This design was run with modified .lib files in place of the original ASAP7 PDK's. Gate delays, capacitances and power were changed (see the excerpt below), so these are not the results of the original ASAP7. The PDK's .lef, .gds and wire RC files are unchanged.

$ cat src/rtl/def_params.sv
`default_nettype none
// ============================================================================
//  Module   : def_params (package)
//  Purpose  : Shared widths, starvation default and requester index encoding
//             for the register-file writeback arbiter.
//  Revision : 1.0 - initial release
// ============================================================================
package def_params;

    localparam int REG_ADDR_SIZE = 4;
    localparam int REG_DATA_SIZE = 31;

    localparam int ADDR_W = REG_ADDR_SIZE + 1;
    localparam int DATA_W = REG_DATA_SIZE + 1;

    localparam int STARVE_LIMIT_DEFAULT = 4;
    localparam int STARVE_CNT_W         = 4;

    typedef enum logic {
        REQ_A = 1'b0,
        REQ_B = 1'b1
    } req_idx_e;

endpackage : def_params
`default_nettype wire

$ cat src/rtl/wb_hazard_cmp.sv
`default_nettype none
// ============================================================================
//  Module   : wb_hazard_cmp
//  Purpose  : Flags a pending writeback to one decode-stage source register.
//  Revision : 1.0 - initial release
// ============================================================================
module wb_hazard_cmp
    import def_params::*;
(
    input  logic [ADDR_W-1:0] chk_addr,
    input  logic              a_valid,
    input  logic [ADDR_W-1:0] a_addr,
    input  logic              b_valid,
    input  logic [ADDR_W-1:0] b_addr,
    input  logic              wr_enable,
    input  logic [ADDR_W-1:0] wr_addr,
    output logic              hazard
);

    logic w_chk_nonzero;
    logic w_hit_a;
    logic w_hit_b;
    logic w_hit_wr;

    // Register 0 is hardwired, so it can never carry a hazard.
    assign w_chk_nonzero = (chk_addr != '0);
    assign w_hit_a       = a_valid   && (a_addr  == chk_addr);
    assign w_hit_b       = b_valid   && (b_addr  == chk_addr);
    assign w_hit_wr      = wr_enable && (wr_addr == chk_addr);

    assign hazard = w_chk_nonzero && (w_hit_a || w_hit_b || w_hit_wr);

endmodule : wb_hazard_cmp
`default_nettype wire

$ cat src/rtl/regfile_wb_arbiter.sv
`default_nettype none
// ============================================================================
//  Module   : regfile_wb_arbiter
//  Purpose  : Two-requester writeback arbiter (B priority, A anti-starvation)
//             driving a registered register-file write port, plus hazard check.
//  Revision : 1.0 - initial release
// ============================================================================
module regfile_wb_arbiter
    import def_params::*;
#(
    parameter int STARVE_LIMIT = STARVE_LIMIT_DEFAULT
)(
    input  logic              clk,
    input  logic              reset,

    input  logic              a_valid,
    input  logic [ADDR_W-1:0] a_addr,
    input  logic [DATA_W-1:0] a_data,
    output logic              a_ready,

    input  logic              b_valid,
    input  logic [ADDR_W-1:0] b_addr,
    input  logic [DATA_W-1:0] b_data,
    output logic              b_ready,

    output logic              wr_enable,
    output logic [ADDR_W-1:0] wr_addr,
    output logic [DATA_W-1:0] wr_data,

    input  logic [ADDR_W-1:0] chk_addr_1,
    input  logic [ADDR_W-1:0] chk_addr_2,
    output logic              hazard_1,
    output logic              hazard_2
);

    localparam logic [STARVE_CNT_W-1:0] c_starve_limit = STARVE_CNT_W'(STARVE_LIMIT);
    localparam logic [STARVE_CNT_W-1:0] c_starve_max   = '1;

    logic [STARVE_CNT_W-1:0] r_starve_cnt;
    logic                    r_wr_enable;
    logic [ADDR_W-1:0]       r_wr_addr;
    logic [DATA_W-1:0]       r_wr_data;

    logic                    w_a_forced;
    logic                    w_a_ready;
    logic                    w_b_ready;
    logic                    w_xfer;
    req_idx_e                w_grant_idx;
    logic [ADDR_W-1:0]       w_sel_addr;
    logic [DATA_W-1:0]       w_sel_data;

    // B normally wins; A wins once it has been refused STARVE_LIMIT times in a row.
    assign w_a_forced = (r_starve_cnt >= c_starve_limit);
    assign w_a_ready  = !reset && a_valid && (!b_valid || w_a_forced);
    assign w_b_ready  = !reset && b_valid && !(a_valid && w_a_forced);
    assign w_xfer     = w_a_ready || w_b_ready;

    always_comb begin
        w_grant_idx = REQ_B;
        w_sel_addr  = b_addr;
        w_sel_data  = b_data;
        if (w_a_ready) begin
            w_grant_idx = REQ_A;
        end
        if (w_grant_idx == REQ_A) begin
            w_sel_addr = a_addr;
            w_sel_data = a_data;
        end
    end

    always_ff @(posedge clk) begin
        if (reset) begin
            r_starve_cnt <= '0;
        end else if (!a_valid || w_a_ready) begin
            r_starve_cnt <= '0;
        end else if (r_starve_cnt != c_starve_max) begin
            r_starve_cnt <= r_starve_cnt + 1'b1;
        end
    end

    // Writes to register 0 are accepted but never reach the write port.
    always_ff @(posedge clk) begin
        if (reset) begin
            r_wr_enable <= 1'b0;
            r_wr_addr   <= '0;
            r_wr_data   <= '0;
        end else if (w_xfer && (w_sel_addr != '0)) begin
            r_wr_enable <= 1'b1;
            r_wr_addr   <= w_sel_addr;
            r_wr_data   <= w_sel_data;
        end else begin
            r_wr_enable <= 1'b0;
        end
    end

    assign a_ready   = w_a_ready;
    assign b_ready   = w_b_ready;
    assign wr_enable = r_wr_enable;
    assign wr_addr   = r_wr_addr;
    assign wr_data   = r_wr_data;

    logic [ADDR_W-1:0] w_chk_addr [2];
    logic              w_hazard   [2];

    assign w_chk_addr[0] = chk_addr_1;
    assign w_chk_addr[1] = chk_addr_2;

    generate
        for (genvar gi = 0; gi < 2; gi++) begin : g_hazard
            wb_hazard_cmp u_cmp (
                .chk_addr  (w_chk_addr[gi]),
                .a_valid   (a_valid),
                .a_addr    (a_addr),
                .b_valid   (b_valid),
                .b_addr    (b_addr),
                .wr_enable (r_wr_enable),
                .wr_addr   (r_wr_addr),
                .hazard    (w_hazard[gi])
            );
        end
    endgenerate

    assign hazard_1 = w_hazard[0];
    assign hazard_2 = w_hazard[1];

endmodule : regfile_wb_arbiter
`default_nettype wire

$ cat config.mk
export PLATFORM = asap7
export DESIGN_NAME = regfile_wb_arbiter
export DESIGN_NICKNAME = d
export VERILOG_FILES = /design/src/rtl/def_params.sv /design/src/rtl/wb_hazard_cmp.sv /design/src/rtl/regfile_wb_arbiter.sv
export SDC_FILE = /design/constraint.sdc
export NUM_CORES = 1
export LEC_CHECK = 0
export BUFFER_PORTS_ARGS = -buffer_cell BUFx2_ASAP7_75t_R
export CAP_MARGIN = 20
export CORE_MARGIN = 2
export CORE_UTILIZATION = 43
export CORNER = WC
export DETAILED_ROUTE_END_ITERATION = 12
export PLACE_DENSITY = 0.76
export RECOVER_POWER = 100
export SYNTH_ARGS = -nofsm -noshare
export SYNTH_HDL_FRONTEND = slang
export SYNTH_SLANG_ARGS = --single-unit
export WC_NLDM_LIB_FILES = /design/modified/asap7sc7p5t_AO_RVT_SS_nldm_211120.lib /design/modified/asap7sc7p5t_INVBUF_RVT_SS_nldm_220122.lib /design/modified/asap7sc7p5t_OA_RVT_SS_nldm_211120.lib /design/modified/asap7sc7p5t_SIMPLE_RVT_SS_nldm_211120.lib /design/modified/asap7sc7p5t_SEQ_RVT_SS_nldm_220123.lib
$ cat constraint.sdc
# times in ps, capacitances in fF
create_clock -name clk -period 660 [get_ports clk]
set_input_delay 132 -clock clk [delete_from_list [all_inputs] [get_ports clk]]
set_output_delay 132 -clock clk [all_outputs]
set_load 1 [all_outputs]
$ cat asap7_excerpts/config.mk
# From asap7/config.mk (excerpt)
# The design's config.mk overrides what is set with ?=.
export DONT_USE_CELLS          = *x1p*_ASAP7* *xp*_ASAP7*
export DONT_USE_CELLS          += SDF* ICG*
export IO_PLACER_H             ?= M4
export IO_PLACER_V             ?= M5
export PLACE_DENSITY ?= 0.60
export MIN_ROUTING_LAYER       ?= M2
export MIN_CLK_ROUTING_LAYER   ?= M4
export MAX_ROUTING_LAYER       ?= M7
$ cat asap7_excerpts/tech.lef
# From asap7/lef/asap7_tech_1x_201209.lef (excerpt)
LAYER M1
  TYPE ROUTING ;
  DIRECTION VERTICAL ;
  PITCH 0.036 ;
  WIDTH 0.018 ;
END M1
LAYER M2
  TYPE ROUTING ;
  DIRECTION HORIZONTAL ;
  WIDTH 0.018 ;
  PITCH 0.045 0.036 ;
END M2
LAYER M3
  TYPE ROUTING ;
  DIRECTION VERTICAL ;
  PITCH 0.036 ;
  WIDTH 0.018 ;
END M3
LAYER M4
  TYPE ROUTING ;
  DIRECTION HORIZONTAL ;
  PITCH 0.048 ;
  WIDTH 0.024 ;
END M4
LAYER M5
  TYPE ROUTING ;
  DIRECTION VERTICAL ;
  PITCH 0.048 ;
  WIDTH 0.024 ;
END M5
LAYER M6
  TYPE ROUTING ;
  DIRECTION HORIZONTAL ;
  PITCH 0.064 ;
  WIDTH 0.032 ;
END M6
LAYER M7
  TYPE ROUTING ;
  DIRECTION VERTICAL ;
  PITCH 0.064 ;
  WIDTH 0.032 ;
  TYPE ROUTING ;
  DIRECTION VERTICAL ;
END M7
# From asap7/lef/asap7sc7p5t_28_R_1x_220121a.lef (excerpt)
SITE asap7sc7p5t
  CLASS CORE ;
  SIZE 0.054 BY 0.270 ;
END asap7sc7p5t
$ cat asap7_excerpts/setRC.tcl
# From asap7/setRC.tcl (excerpt)
# Resistance in kohm and capacitance in fF, per um of wire. Final timing uses extracted values instead.
set_layer_rc -layer M2 -resistance 4.62311E-02 -capacitance 1.84542E-01
set_layer_rc -layer M3 -resistance 3.63251E-02 -capacitance 1.53955E-01
set_layer_rc -layer M4 -resistance 2.03083E-02 -capacitance 1.89434E-01
set_layer_rc -layer M5 -resistance 1.93005E-02 -capacitance 1.71593E-01
set_layer_rc -layer M6 -resistance 1.18619E-02 -capacitance 1.76146E-01
set_layer_rc -layer M7 -resistance 1.25311E-02 -capacitance 1.47030E-01
set_wire_rc -signal -resistance 3.23151E-02 -capacitance 1.73323E-01
set_wire_rc -clock -resistance 5.13971E-02 -capacitance 1.44549E-01
$ cat asap7_excerpts/modified/cells.lib
/* Modified .lib (not the original ASAP7 values) */
/* An excerpt, not the whole library; the values are the modified ones that the flow read. Cells:
   for some kinds of gate, the type with the most total area after synthesis of run 1. It also
   covers part of the worst setup path after synthesis of run 1. Some of that path's arcs have their
   delay table, with only the index points near the path's slews and loads. Of an arc's conditions,
   only those that set its delay on the path are kept. Further tables are examples, with their first
   few index points only. Units and nominal conditions, the same in each file, are given once. Other
   cells, attributes and tables are omitted. */
/* /design/modified/asap7sc7p5t_AO_RVT_SS_nldm_211120.lib (modified) */
library (asap7sc7p5t_AO_RVT_SS_nldm_211120) {
  delay_model : table_lookup;
  capacitive_load_unit (1,ff);
  leakage_power_unit : "1pW";
  time_unit : "1ps";
  voltage_unit : "1V";
  nom_voltage : 0.63;
  lu_table_template (delay_template_7x7_x1) {
    variable_1 : input_net_transition;
    variable_2 : total_output_net_capacitance;
  }
  power_lut_template (power_template_7x7_x1) {
    variable_1 : input_transition_time;
    variable_2 : total_output_net_capacitance;
  }
  cell (AOI21x1_ASAP7_75t_R) {
    area : 0.11664;
    leakage_power () {
      value : 1501.28;
    }
    pin (Y) {
      direction : output;
      function : "(!A1 * !B) + (!A2 * !B)";
      timing () {
        related_pin : "A1";
        timing_sense : negative_unate;
        timing_type : combinational;
        cell_rise (delay_template_7x7_x1) {
          index_1 ("5, 10, 20");
          index_2 ("0.36, 0.72");
          values ( \
            "20.9574, 25.2347", \
            "23.0261, 27.3345", \
            "26.9411, 31.4599" \
          );
        }
      }
      internal_power () {
        related_pin : "B";
        when : "(!A1 * !A2)";
        rise_power (power_template_7x7_x1) {
          index_1 ("5, 10");
          index_2 ("0.36, 0.72");
          values ( \
            "0.23075, 0.233575", \
            "0.226773, 0.228272" \
          );
        }
      }
    }
    pin (A1) {
      direction : input;
      capacitance : 0.998566;
    }
    pin (A2) {
      direction : input;
      capacitance : 0.858791;
    }
    pin (B) {
      direction : input;
      capacitance : 1.03436;
    }
  }
}
/* /design/modified/asap7sc7p5t_INVBUF_RVT_SS_nldm_220122.lib (modified) */
library (asap7sc7p5t_INVBUF_RVT_SS_nldm_211120) {
  lu_table_template (delay_template_7x7_x1) {
    variable_1 : input_net_transition;
    variable_2 : total_output_net_capacitance;
  }
  cell (BUFx12f_ASAP7_75t_R) {
    area : 0.26244;
    pin (Y) {
      direction : output;
      function : "A";
      timing () {
        related_pin : "A";
        timing_sense : positive_unate;
        timing_type : combinational;
        cell_fall (delay_template_7x7_x1) {
          index_1 ("20, 40, 80");
          index_2 ("5.76, 11.52");
          values ( \
            "50.8538, 56.9452", \
            "62.8341, 69.0653", \
            "80.268, 86.8336" \
          );
        }
      }
    }
    pin (A) {
      direction : input;
      capacitance : 1.97997;
    }
  }
  cell (BUFx2_ASAP7_75t_R) {
    area : 0.0729;
    leakage_power () {
      value : 1395.57;
    }
    pin (Y) {
      direction : output;
      function : "A";
    }
    pin (A) {
      direction : input;
      capacitance : 0.460915;
    }
  }
  cell (INVx1_ASAP7_75t_R) {
    area : 0.04374;
    leakage_power () {
      value : 586.941;
    }
    pin (Y) {
      direction : output;
      function : "!A";
      timing () {
        related_pin : "A";
        timing_sense : negative_unate;
        timing_type : combinational;
        cell_rise (delay_template_7x7_x1) {
          index_1 ("5, 10");
          index_2 ("0.72, 1.44, 2.88");
          values ( \
            "13.4136, 19.7415, 32.2362", \
            "15.8024, 22.1739, 34.683" \
          );
        }
      }
    }
    pin (A) {
      direction : input;
      capacitance : 0.474588;
    }
  }
}
/* /design/modified/asap7sc7p5t_OA_RVT_SS_nldm_211120.lib (modified) */
library (asap7sc7p5t_OA_RVT_SS_nldm_211120) {
  lu_table_template (delay_template_7x7_x1) {
    variable_1 : input_net_transition;
    variable_2 : total_output_net_capacitance;
  }
  power_lut_template (power_template_7x7_x1) {
    variable_1 : input_transition_time;
    variable_2 : total_output_net_capacitance;
  }
  cell (OA211x2_ASAP7_75t_R) {
    area : 0.11664;
    pin (Y) {
      direction : output;
      function : "(A1 * B * C) + (A2 * B * C)";
      timing () {
        related_pin : "B";
        timing_sense : positive_unate;
        timing_type : combinational;
        when : "(A1 * A2 * C)";
        cell_fall (delay_template_7x7_x1) {
          index_1 ("20, 40");
          index_2 ("1.44, 2.88");
          values ( \
            "69.6615, 77.191", \
            "78.161, 85.6854" \
          );
        }
      }
    }
    pin (A1) {
      direction : input;
      capacitance : 0.538496;
    }
    pin (A2) {
      direction : input;
      capacitance : 0.57287;
    }
    pin (B) {
      direction : input;
      capacitance : 0.434281;
    }
    pin (C) {
      direction : input;
      capacitance : 0.446436;
    }
  }
  cell (OAI21x1_ASAP7_75t_R) {
    area : 0.11664;
    leakage_power () {
      value : 1794.66;
    }
    pin (Y) {
      direction : output;
      function : "(!A1 * !A2) + (!B)";
      timing () {
        related_pin : "B";
        timing_sense : negative_unate;
        timing_type : combinational;
        when : "(!A1 * A2)";
        cell_rise (delay_template_7x7_x1) {
          index_1 ("10, 20, 40, 80");
          index_2 ("0.72, 1.44");
          values ( \
            "12.1025, 15.0576", \
            "15.8837, 19.4792", \
            "20.967, 25.9886", \
            "27.258, 34.3723" \
          );
        }
      }
      internal_power () {
        related_pin : "B";
        when : "(!A1 * A2)";
        rise_power (power_template_7x7_x1) {
          index_1 ("5, 10");
          index_2 ("0.72, 1.44, 2.88");
          values ( \
            "0.343613, 0.347912, 0.351685", \
            "0.337506, 0.341796, 0.347878" \
          );
        }
      }
    }
    pin (A1) {
      direction : input;
      capacitance : 1.22361;
    }
    pin (A2) {
      direction : input;
      capacitance : 1.0405;
    }
    pin (B) {
      direction : input;
      capacitance : 1.3894;
    }
  }
}
/* /design/modified/asap7sc7p5t_SIMPLE_RVT_SS_nldm_211120.lib (modified) */
library (asap7sc7p5t_SIMPLE_RVT_SS_nldm_211120) {
  lu_table_template (delay_template_7x7_x1) {
    variable_1 : input_net_transition;
    variable_2 : total_output_net_capacitance;
  }
  cell (AND2x2_ASAP7_75t_R) {
    area : 0.08748;
    leakage_power () {
      value : 1038.89;
    }
    pin (Y) {
      direction : output;
      function : "(A * B)";
      timing () {
        related_pin : "A";
        timing_sense : positive_unate;
        timing_type : combinational;
        cell_rise (delay_template_7x7_x1) {
          index_1 ("5, 10, 20");
          index_2 ("1.44, 2.88, 5.76");
          values ( \
            "43.6307, 52.3791, 67.7877", \
            "45.8293, 54.5734, 69.9928", \
            "49.8684, 58.5853, 73.9999" \
          );
        }
      }
    }
    pin (A) {
      direction : input;
      capacitance : 0.469871;
    }
    pin (B) {
      direction : input;
      capacitance : 0.514907;
    }
  }
  cell (NOR2x1_ASAP7_75t_R) {
    area : 0.08748;
    leakage_power () {
      value : 946.771;
    }
    pin (Y) {
      direction : output;
      function : "(!A * !B)";
      timing () {
        related_pin : "A";
        timing_sense : negative_unate;
        timing_type : combinational;
        cell_rise (delay_template_7x7_x1) {
          index_1 ("5, 10, 20");
          index_2 ("0.72, 1.44, 2.88");
          values ( \
            "13.5264, 18.037, 26.9597", \
            "15.1095, 19.6536, 28.613", \
            "17.8501, 22.4281, 31.4421" \
          );
        }
      }
    }
    pin (A) {
      direction : input;
      capacitance : 1.05303;
    }
    pin (B) {
      direction : input;
      capacitance : 1.07033;
    }
  }
  cell (OR3x1_ASAP7_75t_R) {
    area : 0.08748;
    leakage_power () {
      value : 901.305;
    }
    pin (Y) {
      direction : output;
      function : "(A) + (B) + (C)";
    }
    pin (A) {
      direction : input;
      capacitance : 0.494261;
    }
    pin (B) {
      direction : input;
      capacitance : 0.459813;
    }
    pin (C) {
      direction : input;
      capacitance : 0.460282;
    }
  }
  cell (OR4x1_ASAP7_75t_R) {
    area : 0.10206;
    pin (Y) {
      direction : output;
      function : "(A) + (B) + (C) + (D)";
      timing () {
        related_pin : "D";
        timing_sense : positive_unate;
        timing_type : combinational;
        cell_fall (delay_template_7x7_x1) {
          index_1 ("20, 40, 80");
          index_2 ("0.72, 1.44");
          values ( \
            "87.7664, 97.0537", \
            "92.4509, 101.749", \
            "100.51, 109.926" \
          );
        }
      }
    }
    pin (A) {
      direction : input;
      capacitance : 0.498589;
    }
    pin (B) {
      direction : input;
      capacitance : 0.458892;
    }
    pin (C) {
      direction : input;
      capacitance : 0.455268;
    }
    pin (D) {
      direction : input;
      capacitance : 0.472451;
    }
  }
  cell (OR5x1_ASAP7_75t_R) {
    area : 0.11664;
    pin (Y) {
      direction : output;
      function : "(A) + (B) + (C) + (D) + (E)";
      timing () {
        related_pin : "E";
        timing_sense : positive_unate;
        timing_type : combinational;
        cell_fall (delay_template_7x7_x1) {
          index_1 ("5, 10");
          index_2 ("0.72, 1.44");
          values ( \
            "103.84, 114.263", \
            "105.549, 115.977" \
          );
        }
      }
    }
    pin (A) {
      direction : input;
      capacitance : 0.434752;
    }
    pin (B) {
      direction : input;
      capacitance : 0.391265;
    }
    pin (C) {
      direction : input;
      capacitance : 0.389875;
    }
    pin (D) {
      direction : input;
      capacitance : 0.391027;
    }
    pin (E) {
      direction : input;
      capacitance : 0.424503;
    }
  }
  cell (TIELOx1_ASAP7_75t_R) {
    area : 0.04374;
    leakage_power () {
      value : 1.14404;
    }
    pin (L) {
      direction : output;
      function : "0";
    }
  }
  cell (XNOR2x2_ASAP7_75t_R) {
    area : 0.16038;
    leakage_power () {
      value : 2361.57;
    }
    pin (Y) {
      direction : output;
      function : "(A * B) + (!A * !B)";
      timing () {
        related_pin : "A";
        timing_sense : positive_unate;
        timing_type : combinational;
        when : "B";
        cell_rise (delay_template_7x7_x1) {
          index_1 ("5, 10");
          index_2 ("1.44, 2.88");
          values ( \
            "50.2724, 59.5502", \
            "52.3587, 61.6398" \
          );
        }
      }
    }
    pin (A) {
      direction : input;
      capacitance : 0.775884;
    }
    pin (B) {
      direction : input;
      capacitance : 0.73856;
    }
  }
}
/* /design/modified/asap7sc7p5t_SEQ_RVT_SS_nldm_220123.lib (modified) */
library (asap7sc7p5t_SEQ_RVT_SS_nldm_220123) {
  lu_table_template (delay_template_7x7) {
    variable_1 : input_net_transition;
    variable_2 : total_output_net_capacitance;
  }
  power_lut_template (passive_power_template_7x1) {
    variable_1 : input_transition_time;
  }
  cell (DFFHQNx1_ASAP7_75t_R) {
    area : 0.2916;
    leakage_power () {
      value : 2077.84;
    }
    pin (QN) {
      direction : output;
      function : "IQN";
      timing () {
        related_pin : "CLK";
        timing_sense : non_unate;
        timing_type : rising_edge;
        cell_rise (delay_template_7x7) {
          index_1 ("5, 10");
          index_2 ("0.72, 1.44");
          values ( \
            "70.9603, 78.8307", \
            "72.8215, 80.6866" \
          );
        }
      }
    }
    pin (CLK) {
      direction : input;
      capacitance : 0.549365;
      internal_power () {
        when : "(!D * !QN)";
        fall_power (passive_power_template_7x1) {
          index_1 ("5, 10");
          values ( \
            "0.437763, 0.435723" \
          );
        }
      }
    }
    pin (D) {
      direction : input;
      capacitance : 0.645413;
    }
    ff (IQN,IQNN) {
      clocked_on : "CLK";
      next_state : "!D";
    }
  }
}
The following results are with the modified .lib, not the original.
# == After elaboration in Yosys (flattened, before gate mapping) ==
# Cells that the tools add are included.
# totals
reg_bits,42
output_inout_bits,42
wordCells,45
inputBits,88
# op_classes
n_eq_ne,7
mux,3
reduce_logical,29
add_sub_neg,1
n_lt_le_gt_ge,1
# ops
operator,count
32-bit 2-to-1 mux,1
5-bit == test,6
5-bit nonzero test,3
1-bit logical AND,14
1-bit logical OR,7
5-bit 2-to-1 mux,1
4-bit by 1-bit adder with 4-bit output (second input constant),1
4-bit by 3-bit greater-or-equal comparator with 1-bit output (second input constant),1
1-bit logical NOT,4
4-bit != test (second input constant),1
2-bit OR reduction,1
1-bit 2-to-1 mux,1

# == Longest topological paths before layout ==
# Gate-level depths: netlist of run 1.
# logic_depth
word_depth,7
ltp_mapped,8
depth_no_buf,6

# == Modules after synthesis ==
# From an unflattened synthesis of run 1, not the netlist that was laid out.
# unflattened
cells_unflattened,382
area_unflattened_um2,53.217
# modules_own_cells
module,n_inst,area_per_inst_um2,cells_per_inst,seq_area_each_um2
regfile_wb_arbiter,1,46.598,330,12.247
wb_hazard_cmp,2,3.310,26,0.000

# == Worst setup path before layout of run 1 ==
# Ideal clock, no wire load.
# synth_timing
path_type,input to register
from,input a_addr[4]
to,register r_wr_addr[2] (netlist: wr_addr[2])
required_time_ps,629.3
path_buffers,2
cell_stages,7
arrival_time_ps,613.7
slack_ps,15.7
setup_time_ps,30.7
path_cell_list,OR5x1 > OR4x1 > OA211x2 > BUFx12f > BUFx6f > OR3x1 > OAI21x1
# synth_via
elab_chain_len,3
# synth_rtl
item,line,rtl
from (decl),regfile_wb_arbiter.sv:17,"input logic [ADDR_W-1:0] a_addr,"
5-bit 2-to-1 mux,regfile_wb_arbiter.sv:65,if (w_grant_idx == REQ_A) begin
5-bit nonzero test,regfile_wb_arbiter.sv:87,end else if (w_xfer && (w_sel_addr != '0)) begin
1-bit logical AND,regfile_wb_arbiter.sv:87,
to (signal assigned),regfile_wb_arbiter.sv:89,r_wr_addr <= w_sel_addr;
to (decl),regfile_wb_arbiter.sv:41,logic [ADDR_W-1:0] r_wr_addr;
# No other way between the ends.
# A chain may end at the register's enable or synchronous reset.

# == Final worst setup path of run 1 ==
# layout_timing
from,register r_wr_addr[4] (netlist: wr_addr[4])
to,output hazard_1
# layout_via
elab_chain_len,4
# layout_rtl
item,line,rtl
5-bit == test,wb_hazard_cmp.sv:29,assign w_hit_wr = wr_enable && (wr_addr == chk_addr);
1-bit logical AND,wb_hazard_cmp.sv:29,
1-bit logical OR,wb_hazard_cmp.sv:31,assign hazard = w_chk_nonzero && (w_hit_a || w_hit_b || w_hit_wr);
1-bit logical AND,wb_hazard_cmp.sv:31,
to (decl),regfile_wb_arbiter.sv:32,"output logic hazard_1,"
# No other way between the ends.

# == Cells and area after synthesis of run 1, for the excerpt's cell types ==
# synth_cell_usage
lib_cell,count,area_um2
DFFHQNx1,42,12.247
AOI21x1,36,4.199
OAI21x1,35,4.082
AND2x2,39,3.412
OR3x1,37,3.237
XNOR2x2,17,2.726
INVx1,44,1.925
BUFx2,12,0.875
BUFx12f,2,0.525
OR5x1,3,0.350
OR4x1,2,0.204
OA211x2,1,0.117
NOR2x1,1,0.087
TIELOx1,1,0.044
other types (12),45,5.482
total,317,39.512

# == Cell delays on the worst setup path before layout of run 1 ==
# Ideal clock, no wire load.
# synth_launch
path_type,input to register
port_arrival_ps,132.0
# synth_path_arcs
lib_cell,pins,edge_in_out,in_slew_ps,fanout,load_cap_fF,cell_delay_ps
OR5x1,E -> Y,fall -> fall,0.0,1,0.47,98.5
OR4x1,D -> Y,fall -> fall,34.4,1,0.43,87.4
OA211x2,B -> Y,fall -> fall,29.1,1,1.98,76.3
BUFx12f,A -> Y,fall -> fall,33.0,10,9.42,62.6
BUFx6f,A -> Y,fall -> fall,28.8,10,4.60,59.3
OR3x1,C -> Y,fall -> fall,27.0,1,1.39,77.5
OAI21x1,B -> Y,fall -> rise,38.5,1,0.65,20.1
# synth_path_end
arrival_time_ps,613.7
required_time_ps,629.3
slack_ps,15.7

The following results are with the modified .lib, not the original.
==> results.txt, run 1 <==
Across all setup checks in the final design, the least slack found is -110.0 ps. The worst setup path is launched from a flip-flop. Synthesis handed over a netlist of around 320 instances. After detailed routing, the M3 layer carries 478 um of wire.

The share of synthesized cell area in full adder, half adder and majority cells came out at 0%. The flow ran to the end, but the final reports show violations. Headroom to the max-slew limit came out at between 40% and 50%. The required time reported for the critical path endpoint came out at 528 ps. The ratio of routed vias to standard cells came out at 6.280. The portion of synthesized cell area occupied by the leading cell type is 31.00%. Sorting the synthesized cells by area gives the leading types as DFFHQNx1_ASAP7_75t_R 31%, AOI21x1_ASAP7_75t_R 11%, OAI21x1_ASAP7_75t_R 10%, AND2x2_ASAP7_75t_R 8.6%, OR3x1_ASAP7_75t_R 8.2%. The die outline area is roughly 180 sq um.

The number of hold violations in the final report is 0. The number of vias after detailed routing is 3385. The final worst-path cycle share came out at 116.7%.

The number of global-route vias before repair was ~3400. The number of nets in the finished design came out at ~560. After synthesis the netlist holds a flip-flop and latch count of 42. The number of max-cap violations came out at 0.

The post-route clock skew came out at 12.93 ps. Once the floorplan was initialized, standard cells occupied between 40 and 50% of the core. The slew at the pin closest to its max-slew limit is 191.2 ps.

The number of remaining DRC errors came out at 0. Relative to the synthesized area, the layout overhead comes to 36.24%. The final max-slew violation count is 0. Global routing consumed, on the M3 layer, between 10% and 20% of the routing resources. The total power density per cell area is 2944 mW/mm^2. Setup violations remaining at the end of the flow were counted as 11. The largest area contributor in the synthesized netlist is DFFHQNx1_ASAP7_75t_R. The number of unique standard cell types used by synthesis came out at 26.

In the final routing, the length of wire on M2 measures 381 um. The top fanout value on the critical path came out at 4. The maximum vdd drop is roughly 1.1 mV. Detailed routing placed a total of 147 um of wire on M4. The detail route stage leaves a number of antenna-violating nets equal to 0. The share of the core filled with cells came out at 61.70%. The remaining global-route overflow came out at 0.

The final period demand of the worst path is 770.0 ps. Clock latency on the worst-skew pair, taken at its later pin, is 154 ps. The per-instance average area after synthesis came out at about 0.12 sq um. The first-pass detailed-route iteration total came out at 3. The critical path goes through XOR2x2, AND4x1, AND3x1, OR3x1, OA21x2, BUFx6f. The worst-case clock buffer depth came out at 2.

For this run, the number of Yosys warnings is 1. TritonCTS built the clock tree. The top-level port count is 130. In this run the worst hold path is classified as input pin to flip-flop. For this block, the initial DRC count from the detailed router was 95. The TritonCTS sink count is 42. By startpoint and endpoint, the worst setup path is classified as flip-flop to output port. The largest stage delay on the critical path came out at 125 ps.

The post-synthesis net count came out at 405. The synthesized netlist devotes 22.21% of its cell area to simple gates. Global routing consumed, over all layers together, 7.055% of the routing resources. The sort of element at the end of the critical path is an output port. For this run, the leading register cell type out of synthesis is DFFHQNx1_ASAP7_75t_R. The synthesized netlist devotes 24.32% of its cell area to compound gates. The M4 global-route usage came out at 4.196%. The post-synthesis cell area came out at around 40 sq um. The standard cell core area came out at 87.25 sq um. The clock slew seen by the registers of the worst setup and hold paths is 120 ps.

The most common cell in the synthesized netlist is INVx1_ASAP7_75t_R. The layout cell share with drive strength beyond 1 came out at 52.87%. After detailed routing, the average wire length per cell comes to ~2.1 um.

Entering global routing, the biggest net connects 38 pins. The total clock buffers created by CTS came out at 5. The final reports fail on negative setup slack. The wire-length estimate of the detail-placed layout is between 900 and 1000 um. After synthesis, the largest family of logic cells by area is compound AO/OA/AOI/OAI gates. The detailed-route wire length came out at 1109 um. The arrival time reported for the critical path endpoint is 638 ps.

The final setup TNS is -430.5 ps. The first global-routing pass estimated 1686 um of wire. In this run the most used layer during global routing was M2. Routability-driven placement finished with a final weighted congestion of 0.6153. The count of buffers from port buffering is 129. From bottom edge to top edge, the die measures 13.59 um. In the global route stage, M2 resource usage came out at 14.00%. The slowest stage of the critical path is the DFFHQNx1_ASAP7_75t_R cell. The depth of the CTS H-tree came out at 2.

The die span in x is around 14 um. The final hold slack is 28.70 ps. By count the netlist is led by 44 x INVx1_ASAP7_75t_R, 42 x DFFHQNx1_ASAP7_75t_R, 39 x AND2x2_ASAP7_75t_R.

The post-synthesis share of cell area spent on xor and xnor gates came out at 11.37%. Setup repair after global routing could not meet its margin everywhere. The antenna diode count came out at 0. The achievable clock frequency is 1.299 GHz. After synthesis, flip-flops and latches occupy 31.00% of the total area.

For this run, asynchronously set or reset flops after synthesis account for 0%. Row generation in the floorplan step produced 34 rows. The cell at the root of the clock tree is BUFx2_ASAP7_75t_R. The reported leakage power is 508.3 nW.
## area by class of cell
class,count,area [sq um]
well taps,68,1.983
clock buffers,6,0.4520
flip-flops and latches,42,12.25
repair buffers,168,14.04
tie cells,1,0.04374
multi-input cells,208,22.88
inverters,45,2.070
fillers,488,33.42
clock inverters,1,0.1166
## worst paths after layout
path,from,end,slack [ps],cells after the start
worst max-delay path,wr_addr[4],hazard_1,-110,6
worst min-delay path,b_data[2],wr_data[2],29,3
worst max register to register,r_starve_cnt[2],wr_data[30],-35,8
worst min register to register,wr_data[28],wr_data[28],113,2
## cells in the final DEF, fill, tap and decap left out, types with 6 or more instances in the layout
master                Yosys  routed
BUFx3_ASAP7_75t_R         2      24
INVx1_ASAP7_75t_R        44      43
BUFx6f_ASAP7_75t_R        5      11
AND4x1_ASAP7_75t_R        6       6
XNOR2x2_ASAP7_75t_R      17      17
XOR2x2_ASAP7_75t_R       11      11
DFFHQNx1_ASAP7_75t_R     42      42
OAI21x1_ASAP7_75t_R      35      35
AOI21x1_ASAP7_75t_R      36      36
OR3x1_ASAP7_75t_R        37      37
BUFx2_ASAP7_75t_R        12     134
AND3x1_ASAP7_75t_R        6       6
AND2x2_ASAP7_75t_R       39      39
## critical path, delay by kind of cell (launching register included)
| kind | cells | cell delay [ps] |
|---|---|---|
| buf+inv | 1 | 43 |
| compound gates | 1 | 43 |
| simple gates | 3 | 176 |
| flops | 1 | 125 |
| xor+xnor | 1 | 94 |
## sequential cells by signal, summed over array words and instances, names as in the netlist
register / count
wr_enable: 1
wr_data: 32
wr_addr: 5
r_starve_cnt: 4
## layer usage
layer	share of wire, %	vias to the layer above
M3	43	237
M6	0	0
M1	-	1358
M5	9.1	0
M7	0	-
M2	34	1707
M4	13	83
## power breakdown
part           switching [mW]  internal, mW
logic                  0.0238        0.0345
registers             0.00301        0.0645
clock network          0.0215        0.0106
## kinds of logic after synthesis
family	count (synthesis)
buffers and inverters	66
AND/OR/NAND/NOR	97
other	1
XOR/XNOR	28
flip-flops	42
AO/OA/AOI/OAI	83
## repair_timing
| action | in CTS | in global routing |
|---|---|---|
| hold buffers | 0 | 0 |
| setup endpoints to repair | 3 | 18 |
| setup buffers | 5 | 3 |
| resized for setup | 4 | 16 |
| cloned | 0 | 4 |
| pin swaps | 3 | 27 |
## per-stage QoR
step / power, mW / instances / worst slack, ps / instance area, sq um
after floorplan: 0.1026 / 317 / 15.67 / 39.51
after global placement: 0.1242 / 521 / -33.86 / 51.60
after detailed placement: 0.1250 / 521 / -37.58 / 51.60
after CTS: 0.1569 / 532 / -120.5 / 52.60
after global routing: 0.1644 / 539 / -143.9 / 53.83
final: 0.1584 / 539 / -110.0 / 53.83
No activity file was read; power rests on OpenSTA's default activity.
==> run 2: changes to the inputs <==
--- a/config.mk
+++ b/config.mk
@@ -8,10 +8,10 @@
 export BUFFER_PORTS_ARGS = -buffer_cell BUFx2_ASAP7_75t_R
 export CAP_MARGIN = 20
 export CORE_MARGIN = 2
-export CORE_UTILIZATION = 43
+export CORE_UTILIZATION = 30
 export CORNER = WC
 export DETAILED_ROUTE_END_ITERATION = 12
-export PLACE_DENSITY = 0.76
+export PLACE_DENSITY_LB_ADDON = 0.15
 export RECOVER_POWER = 100
 export SYNTH_ARGS = -nofsm -noshare
 export SYNTH_HDL_FRONTEND = slang
The following results are with the modified .lib, not the original.
==> run 2 against run 1 <==
Against the previous run: the run still ends with negative setup slack unresolved; cell count is 2.8% higher; register-to-register slack better by 8 ps; utilization is 19 points lower; combinational power is 3.6% lower; maximum frequency is 0.84% higher; flip-flop and latch count stayed put; critical path depth stayed put; global-route usage is 1.2 points lower; clock power is 36% higher; sequential share of layout area hardly changed; critical endpoint unchanged; largest power group unchanged.
==> results.txt, run 2 (synthesized netlist as in run 1, its figures left out) <==
The standard cell core area is approximately 130 sq um. Summed over all cells, the static leakage comes to 501.2 nW. Relative to the synthesized area, the layout overhead comes to 36.53%.

The first TritonRoute pass finished after 3 iterations. The share of total power in combinational logic came out at 33.8%. The proportion of total power due to net switching is about 30%. For this configuration, the core starts out at a cell density of a little under a third. Across the run, the number of max-cap violations was 0. TritonCTS built the clock tree. The die outline area came out at 239.5 sq um. The maximum vdd drop came out at about 0.94 mV. Leaving out fill and tap cells, the most frequent cell in the layout is BUFx2_ASAP7_75t_R. After detailed routing, the total wire length is 1138 um. At the worst endpoint, the required time is 528 ps.

Once detailed placement completed, the half-perimeter wirelength came to 945.8 um. In the final layout, the share of cells above drive strength 1 is between 50 and 60%. The worst relative slew slack came out at 43.27%.

The clock arrives with 6.979 ps of skew. At the pin with the least slew margin, the transition time is 181.5 ps. After layout, the worst path uses 115.7% of the clock period.

The chip height is 15.48 um. For this design the top-level I/O count stands at 130. The worst setup path is captured at an output port. The first global-routing pass estimated 1793 um of wire. The share of the core filled with cells is 42.77%. Of all nets on the critical path, the largest fanout is 4. STA classifies the critical path startpoint as a flip-flop. The number of remaining DRC errors is 0. The internal power summed over all cells came out at 118.0 uW. Hold is met by 36.62 ps.

The number of antenna diodes in the final layout is 0. The worst-case clock buffer depth is 2. The clock insertion delay at the later pin of the skew report is 152 ps. Dividing the detail-routed wire length by the instance count gives just over 2 um. The final period demand of the worst path is 763.5 ps. The worst hold path class is input pin to flip-flop. The run finished, with violations left. Setup repair after global routing could not meet its margin everywhere. The worst setup margin came out at -103.5 ps.

The ratio of routed vias to standard cells came out at slightly below 6. The number of nets in the finished design came out at 559. The H-tree was split into 2 levels.

The final setup violation count came out at 24. The final setup TNS is -619.5 ps. The flip-flop count of the largest register, all copies and words added is 32.

The largest net degree at the start of global routing is 38. The iteration-0 DRC count of the detailed router is 67. The number of clock buffers added by TritonCTS is 5. The count of antenna-violating nets left after detailed routing is 0.

The checks that failed: negative setup slack. The cell sitting at the root of the clock tree is a BUFx4_ASAP7_75t_R. Summed over all nets, the switching power comes to 48.90 uW. The number of vias after detailed routing is between 3000 and 4000. The clock slew seen by the registers of the worst setup and hold paths came out at about 78 ps. The worst setup path is of the flip-flop to output port kind.

Data on the critical path arrives at its endpoint at 632 ps. The congestion estimate from routability-driven global placement came to 0.5564. The number of global-route vias before repair is 3347. The total routing usage reported by global routing came out at 5.824%. The top cell types in the final layout, fill and taps aside, are 131 x BUFx2_ASAP7_75t_R, 44 x INVx1_ASAP7_75t_R, 42 x DFFHQNx1_ASAP7_75t_R. The part of the power in the clock network came out at 26.2%.

The die span in x came out at 15.48 um. In this run the tool buffered the top-level ports with 129 buffer cells. The worst setup slack after placement is -40.11 ps. The final max-slew violation count is 0. The TritonCTS sink count came out at 42. For this design the ratio of total power to cell area is 3104 mW/mm^2. Sequential cells account for 40.0% of the total power. The achievable clock frequency came out at around 1.3 GHz. The remaining global-route overflow is 0.

The initialized floorplan defines 41 standard-cell rows. The completed layout was analyzed and its total power is 167.4 uW. The number of hold violations in the final report is 0.
## run 2: stage by stage
step	std cells	instance area (sq um)
global placement	538	52.44
global route	554	53.95
finish	554	53.95
CTS	554	54.21
floorplan	317	39.51
detailed placement	538	52.44
## run 2: path summary, 6_finish.rpt
check | start | slack (ps) | cells past startpoint | end
worst max-delay path | wr_addr[4] | -104 | 6 | hazard_1
worst min-delay path | b_data[12] | 37 | 3 | wr_data[12]
worst max register to register | r_starve_cnt[2] | -27 | 8 | wr_data[5]
worst min register to register | wr_data[17] | 113 | 2 | wr_data[17]
## run 2: routing by layer
metal  global-route usage (%)  routed length (um)
M2                      11.69                 428
M3                      10.54                 483
M4                      2.699                 105
M5                      3.895                 121
M6                          0                   0
M7                          0                   0
## run 2: power groups by stage
stage / Combinational (mW) / Clock, mW / Sequential, mW
final: 0.0566 / 0.0438 / 0.0670
after global routing: 0.0601 / 0.0468 / 0.0675
after CTS: 0.0582 / 0.0451 / 0.0671
after detailed placement: 0.0564 / 0 / 0.0694
after global placement: 0.0561 / 0 / 0.0694
after floorplan: 0.0338 / 0 / 0.0688
## run 2: repair_timing
action | 4_1_cts | 5_1_grt
resized for setup | 4 | 0
setup buffers | 9 | 0
hold buffers | 0 | 0
pin swaps | 4 | 4
hold endpoints to repair | 0 | 0
setup endpoints to repair | 3 | 2
## run 2: cell type report
cell class	count	area [sq um]
Inverter	45	1.983
Tap cell	82	2.391
Sequential cell	42	12.25
Clock buffer	6	0.7144
Tie cell	1	0.04374
Timing Repair Buffer	168	13.49
Clock inverter	2	0.2041
Fill cell	693	72.19
Multi-Input combinational cell	208	22.88
## run 2: worst max-delay path, stage by stage (launching register included)
cell and delay (ps):
DFFHQNx1_ASAP7_75t_R 117, XOR2x2_ASAP7_75t_R 94, AND4x1_ASAP7_75t_R 71, AND3x1_ASAP7_75t_R 66, OR3x1_ASAP7_75t_R 45, OA21x2_ASAP7_75t_R 42
BUFx6f_ASAP7_75t_R 42
==> run 3: changes to the inputs <==
--- a/config.mk
+++ b/config.mk
@@ -8,11 +8,12 @@
 export BUFFER_PORTS_ARGS = -buffer_cell BUFx2_ASAP7_75t_R
 export CAP_MARGIN = 20
 export CORE_MARGIN = 2
-export CORE_UTILIZATION = 30
+export CORE_UTILIZATION = 45
 export CORNER = WC
 export DETAILED_ROUTE_END_ITERATION = 12
 export PLACE_DENSITY_LB_ADDON = 0.15
 export RECOVER_POWER = 100
+export SKIP_LAST_GASP = 1
 export SYNTH_ARGS = -nofsm -noshare
 export SYNTH_HDL_FRONTEND = slang
 export SYNTH_SLANG_ARGS = --single-unit
The following results are with the modified .lib, not the original.
==> run 3 against run 2 <==
Against the previous run: the flow still finishes with violations (negative setup slack); sequential power is 0.9% higher; clock power is 12% lower; design area is 2.0% lower; setup slack better by 0.20 ps; flip-flop and latch count stayed put; combinational power is 0.9% lower; cell count is 3.6% lower; clock skew is 6.3 ps higher; critical endpoint unchanged; largest power group unchanged.
==> results.txt, run 3 (synthesized netlist as in run 1, its figures left out) <==
The final setup TNS is -354.6 ps. The global routing stage identified its most utilized layer as M2. The final max-slew violation count is 0. The clock insertion delay at the later pin of the skew report came out at 154 ps. The top fanout value on the critical path came out at 3. The slew at the pin closest to its max-slew limit is 206.3 ps. Data arrives at the worst endpoint at 631 ps. The count of antenna-violating nets left after detailed routing came out at 0. The number of global-route vias before repair is 3341.

The layout cell share with drive strength beyond 1 is 52.36%. In this run the critical register-to-register path is launched from r_starve_cnt[2]. The critical path class is flip-flop to output port. The M2 demand-to-capacity share in global routing came out at 13.55%.

The maximum vdd drop came out at 1.005 mV. The number of remaining DRC errors came out at 0. The H-tree was split into 2 levels. The worst setup slack after placement came out at -37.38 ps. The M3 track utilization from global routing came out at 13.41%. The part of the power in the clock network is 23.7%. In this run the worst hold path is classified as input pin to flip-flop. The iteration-0 DRC count of the detailed router came out at a little over 80. The internal power summed over all cells is 112.7 uW.

The first-pass GRT wire length came out at 1654 um. The total routing usage reported by global routing is 7.106%. The count of buffers from port buffering is about 130. Fill cells in the final layout number 510. The final reports fail on negative setup slack. For this block, the routed nets add up to 1068 um of wire. The detail-routed net length per standard cell is about 2.0 um. The number of vias after detailed routing came out at between 3000 and 4000. Setup violations remaining at the end of the flow were counted as 20. In the final routing, the length of wire on M2 measures about 370 um. The clock slew seen by the registers of the worst setup and hold paths came out at 127 ps.

The number of placed instances, taps included is slightly above 500. Registers are responsible for 41.7% of the overall power. The die span in x is 13.37 um. The TritonCTS clock tree is done. The most common library cell in the layout ignoring fill and taps is BUFx2_ASAP7_75t_R. The total power density per cell area came out at 3067 mW/mm^2. The row count is 34. The non-filler instance count after layout is 534. The launch point of the critical path is wr_addr[4].

Across the run, the number of max-cap violations was 0. The flow ran to the end, but the final reports show violations. In this run switching power makes up ~30% of total power. The M4 global-route usage came out at 4.389%. Clock tree synthesis selected as its root buffer the cell BUFx2_ASAP7_75t_R. The number of nets in the finished design came out at 553. STA classifies the critical path startpoint as a flip-flop.

The final period demand of the worst path is 763.3 ps. Setup repair after global routing could not meet its margin everywhere. The die outline area came out at between 150 and 200 sq um. The design draws 162.2 uW.

Using the TritonRoute via totals, the vias-per-cell ratio works out to roughly 6.3. The routed design uses 457 um of M3 wire. The register with the most flip-flops in the layout has 32 of them. The initial core utilization is 46.34%. The worst setup path is captured at an output port.

The placed wire-length estimate after detailed placement came out at 878.5 um. In the post-route analysis, the smallest setup slack over all paths is -103.3 ps. The total clock buffers created by CTS came out at 5.

The chip height came out at 13.37 um. Detailed routing placed a total of 140 um of wire on M4. The remaining global-route overflow is 0. No sink is reached through more buffers than the 2 on the longest clock path. The first-pass detailed-route iteration total is 3. The standard cell core area came out at 85.26 sq um.

In the finished design, the share of the clock period the worst path needs comes to 115.7%. The reported leakage power came out at 490.9 nW. The number of hold violations in the final report came out at 0. The top cell types in the final layout, fill and taps aside, are 135 x BUFx2_ASAP7_75t_R, 43 x INVx1_ASAP7_75t_R, 42 x DFFHQNx1_ASAP7_75t_R. The largest net degree at the start of global routing is 38.

The clock net in this run drives a total of 42 sinks. The achievable clock frequency is 1.310 GHz. The final hold slack is between 20 and 30 ps.

The area growth from synthesis to layout is 33.84%. The clock arrives with 13.31 ps of skew. The launch point of the worst hold path is b_data[13]. The required time reported for the critical path endpoint came out at 528 ps. In this run the count of I/O pins placed on the die edge is 130. The worst relative slew slack is 35.53%. After clock tree synthesis, the flow added hold-fix buffers numbering 0. The routability-driven placement congestion ratio came out at 0.5978.

The share of total power in combinational logic came out at 34.6%. The antenna diode count is 0. For this design the total switching power over the nets is 48.98 uW.
[run 3: what timing repair did]
item / 4_1_cts / 5_1_grt
gates resized for setup: 7 / 1
pin swaps: 10 / 1
setup buffers: 9 / 0
setup endpoints to repair: 3 / 9
[run 3: cell type report]
class | instances | area [sq um] | area share (%)
multi-input combinational | 208 | 22.88 | 43.26
timing repair buffer | 162 | 12.89 | 24.37
sequential | 42 | 12.25 | 23.16
inverter | 45 | 2.070 | 3.915
tap | 68 | 1.983 | 3.750
clock buffer | 6 | 0.5686 | 1.075
clock inverter | 2 | 0.2041 | 0.3860
tie | 1 | 0.04374 | 0.08271
[run 3: path summary, 6_finish.rpt]
path                            depth (start not counted)  slack [ps]          end
worst min register to register                          2         114  wr_data[18]
worst max register to register                          8         -13   wr_data[2]
worst min-delay path                                    3          27  wr_data[13]
worst max-delay path                                    6        -103     hazard_1
[run 3: layer usage]
layer,vias to the layer above,part of all wire [%]
M7,-,0
M6,0,0
M5,2,9.0
M4,83,13
M3,229,43
M2,1679,35
M1,1347,-
[run 3: stage by stage]
stage | util (%) | area (sq um)
global route | 62.02 | 52.88
floorplan | - | 39.51
finish | 62.02 | 52.88
CTS | 62.29 | 53.11
detailed placement | 60.14 | 51.28
global placement | 60.14 | 51.28
[run 3: worst max-delay path: stages (launching register included)]
cell and delay, ps:
DFFHQNx1_ASAP7_75t_R 121, XOR2x2_ASAP7_75t_R 91, AND4x1_ASAP7_75t_R 73, AND3x1_ASAP7_75t_R 60, OR3x1_ASAP7_75t_R 43, OA21x2_ASAP7_75t_R 42, BUFx3_ASAP7_75t_R 45
[run 3: power by group through the flow]
stage	Sequential, mW	Combinational (mW)	Clock [mW]
2_1_floorplan	0.0688	0.0338	0
5_1_grt	0.0681	0.0591	0.0406
3_5_place_dp	0.0693	0.0550	0
6_report	0.0676	0.0561	0.0385
3_3_place_gp	0.0693	0.0546	0
4_1_cts	0.0676	0.0573	0.0387
